<file path="src/rtl/port_responder_if.sv">
// ============================================================================
// Module      : port_responder_if
// Description : CPU port bus plus TX/RX valid-ready links for port_responder.
// Revision    : 1.0
// ============================================================================
`default_nettype none

interface port_responder_if #(
    parameter int WORD_SIZE = 16
);
    logic [WORD_SIZE-1:0] portaddr;
    logic [WORD_SIZE-1:0] portval;
    logic                 portget;
    logic                 portset;
    logic [WORD_SIZE-1:0] portout;
    logic [WORD_SIZE-1:0] tx_data;
    logic                 tx_valid;
    logic                 tx_ready;
    logic [WORD_SIZE-1:0] rx_data;
    logic                 rx_valid;
    logic                 rx_ready;

    modport master (
        output portaddr, portval, portget, portset, tx_ready, rx_data, rx_valid,
        input  portout, tx_data, tx_valid, rx_ready
    );

    modport slave (
        input  portaddr, portval, portget, portset, tx_ready, rx_data, rx_valid,
        output portout, tx_data, tx_valid, rx_ready
    );
endinterface

`default_nettype wire

</file>
<file path="src/rtl/port_responder.sv">
// ============================================================================
// Module      : port_responder
// Description : Port-bus target with DATA/STATUS/CONTROL window, TX and RX
//               FIFOs. Optional irq output under PORT_RESPONDER_IRQ_EN.
// Revision    : 1.0
// ============================================================================
`default_nettype none

module port_responder #(
    parameter int                   WORD_SIZE = 16,
    parameter logic [WORD_SIZE-1:0] BASE_ADDR = 16'h0010,
    parameter int                   DEPTH     = 4
) (
    input  wire logic         clk,
    input  wire logic         do_reset_n,
    port_responder_if.slave   bus
`ifdef PORT_RESPONDER_IRQ_EN
    ,
    output logic              irq
`endif
);

    localparam int         c_AW    = $clog2(DEPTH);
    localparam logic [3:0] c_DEPTH = 4'(DEPTH);

    // Reset asserts asynchronously and releases on a clock edge.
    logic [1:0] r_rst_sync;
    logic       w_rst_n;

    always_ff @(posedge clk or negedge do_reset_n) begin
        if (!do_reset_n) r_rst_sync <= 2'b00;
        else             r_rst_sync <= {r_rst_sync[0], 1'b1};
    end

    assign w_rst_n = r_rst_sync[1];

    logic [WORD_SIZE-1:0] w_off;
    logic                 w_in_win;
    logic                 w_wr;
    logic                 w_rd;
    logic                 w_wr_data;
    logic                 w_wr_ctrl;
    logic                 w_rd_data;

    // Unsigned subtraction makes addresses below the base wrap out of range.
    assign w_off     = bus.portaddr - BASE_ADDR;
    assign w_in_win  = (w_off < WORD_SIZE'(3));
    assign w_wr      = bus.portset & w_in_win;
    assign w_rd      = bus.portget & ~bus.portset & w_in_win;
    assign w_wr_data = w_wr && (w_off[1:0] == 2'd0);
    assign w_wr_ctrl = w_wr && (w_off[1:0] == 2'd2);
    assign w_rd_data = w_rd && (w_off[1:0] == 2'd0);

    logic [WORD_SIZE-1:0] r_tx_mem [DEPTH];
    logic [c_AW-1:0]      r_tx_wr;
    logic [c_AW-1:0]      r_tx_rd;
    logic [3:0]           r_tx_count;
    logic [WORD_SIZE-1:0] r_rx_mem [DEPTH];
    logic [c_AW-1:0]      r_rx_wr;
    logic [c_AW-1:0]      r_rx_rd;
    logic [3:0]           r_rx_count;
    logic                 r_txovf;
    logic                 r_rxunf;
    logic                 r_irq_en;
    logic [WORD_SIZE-1:0] r_portout;

    logic w_tx_full;
    logic w_tx_empty;
    logic w_tx_push;
    logic w_tx_pop;
    logic w_tx_flush;
    logic w_rx_full;
    logic w_rx_nonempty;
    logic w_rx_push;
    logic w_rx_pop;
    logic w_rx_flush;

    assign w_tx_full     = (r_tx_count == c_DEPTH);
    assign w_tx_empty    = (r_tx_count == 4'd0);
    assign w_tx_push     = w_wr_data & ~w_tx_full;
    assign w_tx_pop      = ~w_tx_empty & bus.tx_ready;
    assign w_tx_flush    = w_wr_ctrl & bus.portval[1];
    assign w_rx_full     = (r_rx_count == c_DEPTH);
    assign w_rx_nonempty = (r_rx_count != 4'd0);
    assign w_rx_pop      = w_rd_data & w_rx_nonempty;
    // A full RX still takes a word when the CPU pops in the same cycle.
    assign w_rx_push     = bus.rx_valid & (~w_rx_full | w_rx_pop);
    assign w_rx_flush    = w_wr_ctrl & bus.portval[2];

    assign bus.tx_valid  = ~w_tx_empty;
    assign bus.tx_data   = w_tx_empty ? '0 : r_tx_mem[r_tx_rd];
    assign bus.rx_ready  = ~w_rx_full;
    assign bus.portout   = r_portout;

    always_ff @(posedge clk or negedge w_rst_n) begin
        if (!w_rst_n) begin
            r_tx_wr    <= '0;
            r_tx_rd    <= '0;
            r_tx_count <= '0;
            for (int i = 0; i < DEPTH; i++) r_tx_mem[i] <= '0;
        end else if (w_tx_flush) begin
            r_tx_wr    <= '0;
            r_tx_rd    <= '0;
            r_tx_count <= '0;
        end else begin
            if (w_tx_push) begin
                r_tx_mem[r_tx_wr] <= bus.portval;
                r_tx_wr           <= r_tx_wr + 1'b1;
            end
            if (w_tx_pop) r_tx_rd <= r_tx_rd + 1'b1;
            r_tx_count <= r_tx_count + {3'b000, w_tx_push} - {3'b000, w_tx_pop};
        end
    end

    always_ff @(posedge clk or negedge w_rst_n) begin
        if (!w_rst_n) begin
            r_rx_wr    <= '0;
            r_rx_rd    <= '0;
            r_rx_count <= '0;
            for (int i = 0; i < DEPTH; i++) r_rx_mem[i] <= '0;
        end else if (w_rx_flush) begin
            r_rx_wr    <= '0;
            r_rx_rd    <= '0;
            r_rx_count <= '0;
        end else begin
            if (w_rx_push) begin
                r_rx_mem[r_rx_wr] <= bus.rx_data;
                r_rx_wr           <= r_rx_wr + 1'b1;
            end
            if (w_rx_pop) r_rx_rd <= r_rx_rd + 1'b1;
            r_rx_count <= r_rx_count + {3'b000, w_rx_push} - {3'b000, w_rx_pop};
        end
    end

    logic [15:0]          w_status;
    logic [WORD_SIZE-1:0] w_rd_val;

    assign w_status = {r_tx_count, r_rx_count, 2'b00, r_irq_en, r_rxunf, r_txovf,
                       w_tx_empty, w_tx_full, w_rx_nonempty};

    always_comb begin
        w_rd_val = '0;
        case (w_off[1:0])
            2'd0:    w_rd_val = w_rx_nonempty ? r_rx_mem[r_rx_rd] : '0;
            2'd1:    w_rd_val = WORD_SIZE'(w_status);
            2'd2:    w_rd_val = WORD_SIZE'({12'h000, r_irq_en, 3'b000});
            default: w_rd_val = '0;
        endcase
    end

    always_ff @(posedge clk or negedge w_rst_n) begin
        if (!w_rst_n) begin
            r_txovf   <= 1'b0;
            r_rxunf   <= 1'b0;
            r_irq_en  <= 1'b0;
            r_portout <= '0;
        end else begin
            if (w_rd) r_portout <= w_rd_val;
            if (w_wr_ctrl) begin
                r_irq_en <= bus.portval[3];
                if (bus.portval[0]) begin
                    r_txovf <= 1'b0;
                    r_rxunf <= 1'b0;
                end
            end
            if (w_wr_data && w_tx_full)     r_txovf <= 1'b1;
            if (w_rd_data && !w_rx_nonempty) r_rxunf <= 1'b1;
        end
    end

`ifdef PORT_RESPONDER_IRQ_EN
    always_ff @(posedge clk or negedge w_rst_n) begin
        if (!w_rst_n) irq <= 1'b0;
        else          irq <= r_irq_en & (w_rx_nonempty | r_txovf);
    end
`endif

endmodule

`default_nettype wire
</file>
<file path="src/flat_wrapper.sv">
// flat-port wrapper written by rule: the top's interface ports become plain ports
module port_responder_flat 
#(
    parameter int                   WORD_SIZE = 16,
    parameter logic [WORD_SIZE-1:0] BASE_ADDR = 16'h0010,
    parameter int                   DEPTH     = 4
)
  (clk, do_reset_n, bus_portaddr, bus_portval, bus_portget, bus_portset, bus_tx_ready, bus_rx_data, bus_rx_valid, bus_portout, bus_tx_data, bus_tx_valid, bus_rx_ready);
  port_responder_if #(.WORD_SIZE(WORD_SIZE)) bus_i ();
  input  wire logic clk;
  input  wire logic do_reset_n;
  input wire logic [$bits(bus_i.portaddr)-1:0] bus_portaddr;
  input wire logic [$bits(bus_i.portval)-1:0] bus_portval;
  input wire logic [$bits(bus_i.portget)-1:0] bus_portget;
  input wire logic [$bits(bus_i.portset)-1:0] bus_portset;
  input wire logic [$bits(bus_i.tx_ready)-1:0] bus_tx_ready;
  input wire logic [$bits(bus_i.rx_data)-1:0] bus_rx_data;
  input wire logic [$bits(bus_i.rx_valid)-1:0] bus_rx_valid;
  output wire logic [$bits(bus_i.portout)-1:0] bus_portout;
  output wire logic [$bits(bus_i.tx_data)-1:0] bus_tx_data;
  output wire logic [$bits(bus_i.tx_valid)-1:0] bus_tx_valid;
  output wire logic [$bits(bus_i.rx_ready)-1:0] bus_rx_ready;
  assign bus_i.portaddr = bus_portaddr;
  assign bus_i.portval = bus_portval;
  assign bus_i.portget = bus_portget;
  assign bus_i.portset = bus_portset;
  assign bus_i.tx_ready = bus_tx_ready;
  assign bus_i.rx_data = bus_rx_data;
  assign bus_i.rx_valid = bus_rx_valid;
  assign bus_portout = bus_i.portout;
  assign bus_tx_data = bus_i.tx_data;
  assign bus_tx_valid = bus_i.tx_valid;
  assign bus_rx_ready = bus_i.rx_ready;
  port_responder #(.WORD_SIZE(WORD_SIZE), .BASE_ADDR(BASE_ADDR), .DEPTH(DEPTH)) u_core (.clk(clk), .do_reset_n(do_reset_n), .bus(bus_i));
endmodule
</file>
<file path="config.mk">
export PLATFORM = ihp-sg13g2
export DESIGN_NAME = port_responder_flat
export DESIGN_NICKNAME = d
export VERILOG_FILES = /design/src/rtl/port_responder_if.sv /design/src/rtl/port_responder.sv /design/src/flat_wrapper.sv
export SDC_FILE = /design/constraint.sdc
export NUM_CORES = 1
export LEC_CHECK = 0
export BUFFER_PORTS_ARGS = -buffer_cell sg13g2_buf_2
export CORE_ASPECT_RATIO = 1.5
export CORE_UTILIZATION = 50
export CTS_CLUSTER_SIZE = 7
export DETAILED_ROUTE_END_ITERATION = 8
export PLACE_DENSITY = 0.72
export SLEW_MARGIN = 10
export SYNTH_ARGS = -nofsm -noshare
export SYNTH_HDL_FRONTEND = slang
export SYNTH_SLANG_ARGS = --single-unit
</file>
<file path="constraint.sdc">
create_clock -name clk -period 8.85 [get_ports clk]
set_clock_uncertainty 0.2 [all_clocks]
set_input_delay 0.4425 -clock clk [delete_from_list [all_inputs] [get_ports clk]]
set_output_delay 0.4425 -clock clk [all_outputs]
set_load 0.05 [all_outputs]
</file>
==> impl_metrics.py <==
metrics = {
    "run_status": {
        "violations": "negative hold slack, max-fanout violations",
        "outcome": "finished, violations left",
    },
    "setup_path": {
        "timing.critical_path.arrival_ns": 2.59,
        "cp_max_fo": 8,
        "cp-start-kind": "primary input",
        "end_kind": "flop",
        "max_stage_delay_ns": 0.44,
        "cp_cell_sequence": "buf_2 > nor4_2 > and2_1 > buf_1 > nand4_1 > nor3_1 > buf_1 > buf_1 > mux2_1",
        "critPathBufInv": 4,
        "worstPathRequired_ns": 8.89,
        "slowest_stage": "nand4_1",
        "cp_common_cell": "buf_1",
        "crit_family": "simple AND/OR/NAND/NOR gates",
        "path_class": "primary input to flop",
    },
    "job": {
        "maxCapViolCount": 0,
    },
    "global_routing": {
        "grt_pass1_wl_microns": 38600,
        "grt_usage_pct": 8.11,
        "grt_pass1_vias": 5564,
        "grt_overflow": 0,
        "grt_start_max_net_pins": 17,
        "antenna_found_initial": 0,
    },
    "power_and_ir_drop": {
        "p_switching_mw": 0.463,
        "clkPwrFrac_pct": 31.4,
        "powerDensity_nw_per_um2": 153,
        "ir_worst_vdd_uv": 995,
        "leakagePower_nw": 819,
        "p_int_mw": 2.03,
        "pwr-share-seq_pct": 52.9,
        "switching_share_pct": 18.6,
        "pwr-share-comb_pct": 15.7,
        "finalPower_mw": 2.49,
    },
    "floorplan": {
        "core-area_sq_um": 27300,
        "dieArea_sq_um": 41300,
        "ios": 88,
        "dieHeight_microns": 240,
        "die_w_microns": 172,
        "rows": 53,
        "start_util_pct": 51.4,
        "taps": 0,
    },
    "finish": {
        "drive_gt1_share_pct": 19.1,
        "n_antenna_cell": 0,
        "areaGrowthSynthToFinish_pct": 16.2,
        "fillers": 1272,
        "final_common_cell": "dfrbpq_1",
        "fin_nets": 780,
        "final_cells": 729,
        "final_cell_mix": "165 x dfrbpq_1, 131 x mux2_1, 87 x buf_2",
    },
    "logic_synthesis": {
        "synth_cells": 578,
        "synth_area_per_cell_sq_um": 24.3,
        "yosysSeqAreaShare_pct": 57.6,
        "netlist_top_cells_area": "dfrbpq_1 58%, mux2_1 17%, mux4_1 8.7%, buf_1 1.4%, a22oi_1 1.4%",
        "synth_seq_cells": 165,
        "ys.flop_type": "dfrbpq_1",
        "yosysWarnings": 1,
        "ys_types": 32,
        "synthesis.area_sq_um": 14000,
        "synth_area_leader_cell": "dfrbpq_1",
        "synth_top_cell_area_share_pct": 57.6,
        "synth_nets": 632,
    },
    "placed_design": {
        "place.gp.congestion": 0.484,
        "hpwl_microns": 18800,
        "port_buffers": 87,
        "dp_cells": 675,
    },
    "drt": {
        "detailedRoute.firstIterationViolations": 262,
        "via_per_inst": 7.01,
        "wl_per_cell_microns": 34.2,
        "num_vias": 5107,
        "drc": 0,
        "ant_nets": 0,
        "routed_wl_microns": 24900,
        "drt-pass1-iter-count": 4,
    },
    "timing": {
        "worst_pin_slew_ns": 0.584,
        "relSlewSlack_pct": 76.7,
        "max_freq_mhz": 392,
        "fanout_violations": 1,
        "slew_viol_final": 0,
        "rsz0062_at_grt": "no",
        "period_needed_ns": 2.55,
        "worst_hold_slack_ns": -0.00354,
        "final-setup-viol-count": 0,
        "hold_viol": 1,
        "fin_crit_sh_pct": 28.8,
        "tns_ns": 0,
    },
    "cts": {
        "cts_hold_buffers": 0,
        "insertion_delay_ns": 0.36,
        "cts-resized-gates": 0,
        "cts_root_buffer": "buf_8",
        "cts.sinks": 165,
        "cts_tree": "done",
        "cts_setup_buffers": 0,
        "clock_path_buffers": 3,
        "htree_levels": 5,
        "clkSlewWorstSetupHoldPaths_ns": 0.03,
        "numCtsBuffers": 49,
    },
    "min_path": {
        "hold_class": "flop to flop",
    },
}
## routing by layer
| layer | routed length, microns | vias to the layer above | global-route usage (%) | share of wire, % |
|---|---|---|---|---|
| Metal1 | - | 2552 | - | - |
| Metal2 | 13400 | 2480 | 20.4 | 54 |
| Metal3 | 10900 | 73 | 12.6 | 44 |
| Metal4 | 528 | 2 | 0.0744 | 2.1 |
| Metal5 | 22 | - | 0 | 0.088 |
## power by group through the flow
stage | Clock (mW) | Combinational (mW) | Sequential (mW)
floorplan | 0 | 0.340 | 1.30
global placement | 0 | 0.384 | 1.32
detailed placement | 0 | 0.391 | 1.33
CTS | 0.787 | 0.393 | 1.32
global route | 0.819 | 0.417 | 1.33
finish | 0.782 | 0.390 | 1.32
## metrics by stage
stage | util (%) | area (sq um) | worst slack [ns] | hold slack, ns
after floorplan | - | 14000 | 5.53 | -0.0164
after global placement | 54.1 | 14800 | 6.00 | -0.0113
after detailed placement | 54.1 | 14800 | 5.95 | -0.0132
after CTS | 59.7 | 16300 | 6.34 | 0.0000638
after global routing | 59.7 | 16300 | 6.15 | 0.00328
final | 59.7 | 16300 | 6.30 | -0.00354
## worst register-to-register path, stage by stage (launching register included)
cell,delay (ns)
dfrbpq_1,0.27
nor3_1,0.09
a21oi_1,0.17
nand4_1,0.46
nor3_1,0.32
buf_1,0.28
buf_1,0.29
mux2_1,0.23
## Yosys cell counts, types with 7 or more instances
library cell	count
mux4_1	32
a22oi_1	18
nand4_1	11
nand3_1	10
o21ai_1	16
buf_2	9
buf_4	12
mux2_1	131
nor2b_1	20
a21oi_1	10
dfrbpq_1	165
buf_1	28
nor3_1	7
nor2_1	22
nand2_1	25
inv_1	13
## kinds of logic (layout without fill, tap and decap cells)
family                 Yosys count  count (layout)  share of synthesized area (%)
flip-flops                     165             165                           57.6
other                            1               1                         0.0517
buffers and inverters           63             214                           3.94
AO/OA/AOI/OAI                   50              50                           3.64
multiplexers                   163             163                           25.6
XOR/XNOR                        10              10                           1.03
AND/OR/NAND/NOR                126             126                           8.17
## area by class of cell
cell class	count	area (sq um)	share of cell area (%)
Clock inverter	5	27.2	0.167
Multi-Input combinational cell	349	5400	33.1
Sequential cell	165	8080	49.5
Tie cell	1	7.26	0.0445
Clock buffer	49	1500	9.22
Timing Repair Buffer	147	1220	7.51
Inverter	13	70.8	0.434
## flip-flops by register name (all words and copies together), names as in the netlist
name                cells
u_core.bus.portout     16
u_core.r_irq_en         1
u_core.r_rst_sync       2
u_core.r_rx_count       4
u_core.r_rx_mem        64
u_core.r_rx_rd          2
u_core.r_rx_wr          2
u_core.r_rxunf          1
u_core.r_tx_count       4
u_core.r_tx_mem        64
u_core.r_tx_rd          2
u_core.r_tx_wr          2
u_core.r_txovf          1
## final timing paths
kind / startpoint / end / slack [ns] / depth (start not counted)
hold reg to reg: u_core.r_rst_sync[0]$_DFF_PN0_ / u_core.r_rst_sync[1]$_DFF_PN0_ / -0.004 / 0
setup reg to reg: u_core.r_tx_count[1]$_DFF_PN0_ / u_core.r_tx_mem[60]$_DFFE_PN0P_ / 6.43 / 7
max in group asynchronous: u_core.r_rst_sync[1]$_DFF_PN0_ / u_core.r_tx_mem[39]$_DFFE_PN0P_ / 6.59 / 7
hold / removal: u_core.r_rst_sync[0]$_DFF_PN0_ / u_core.r_rst_sync[1]$_DFF_PN0_ / -0.004 / 0
setup / recovery: bus_portaddr[3] / u_core.r_tx_mem[60]$_DFFE_PN0P_ / 6.30 / 9
min in group asynchronous: do_reset_n / u_core.r_rst_sync[0]$_DFF_PN0_ / 0.05 / 1
No activity file was read; power rests on OpenSTA's default activity.
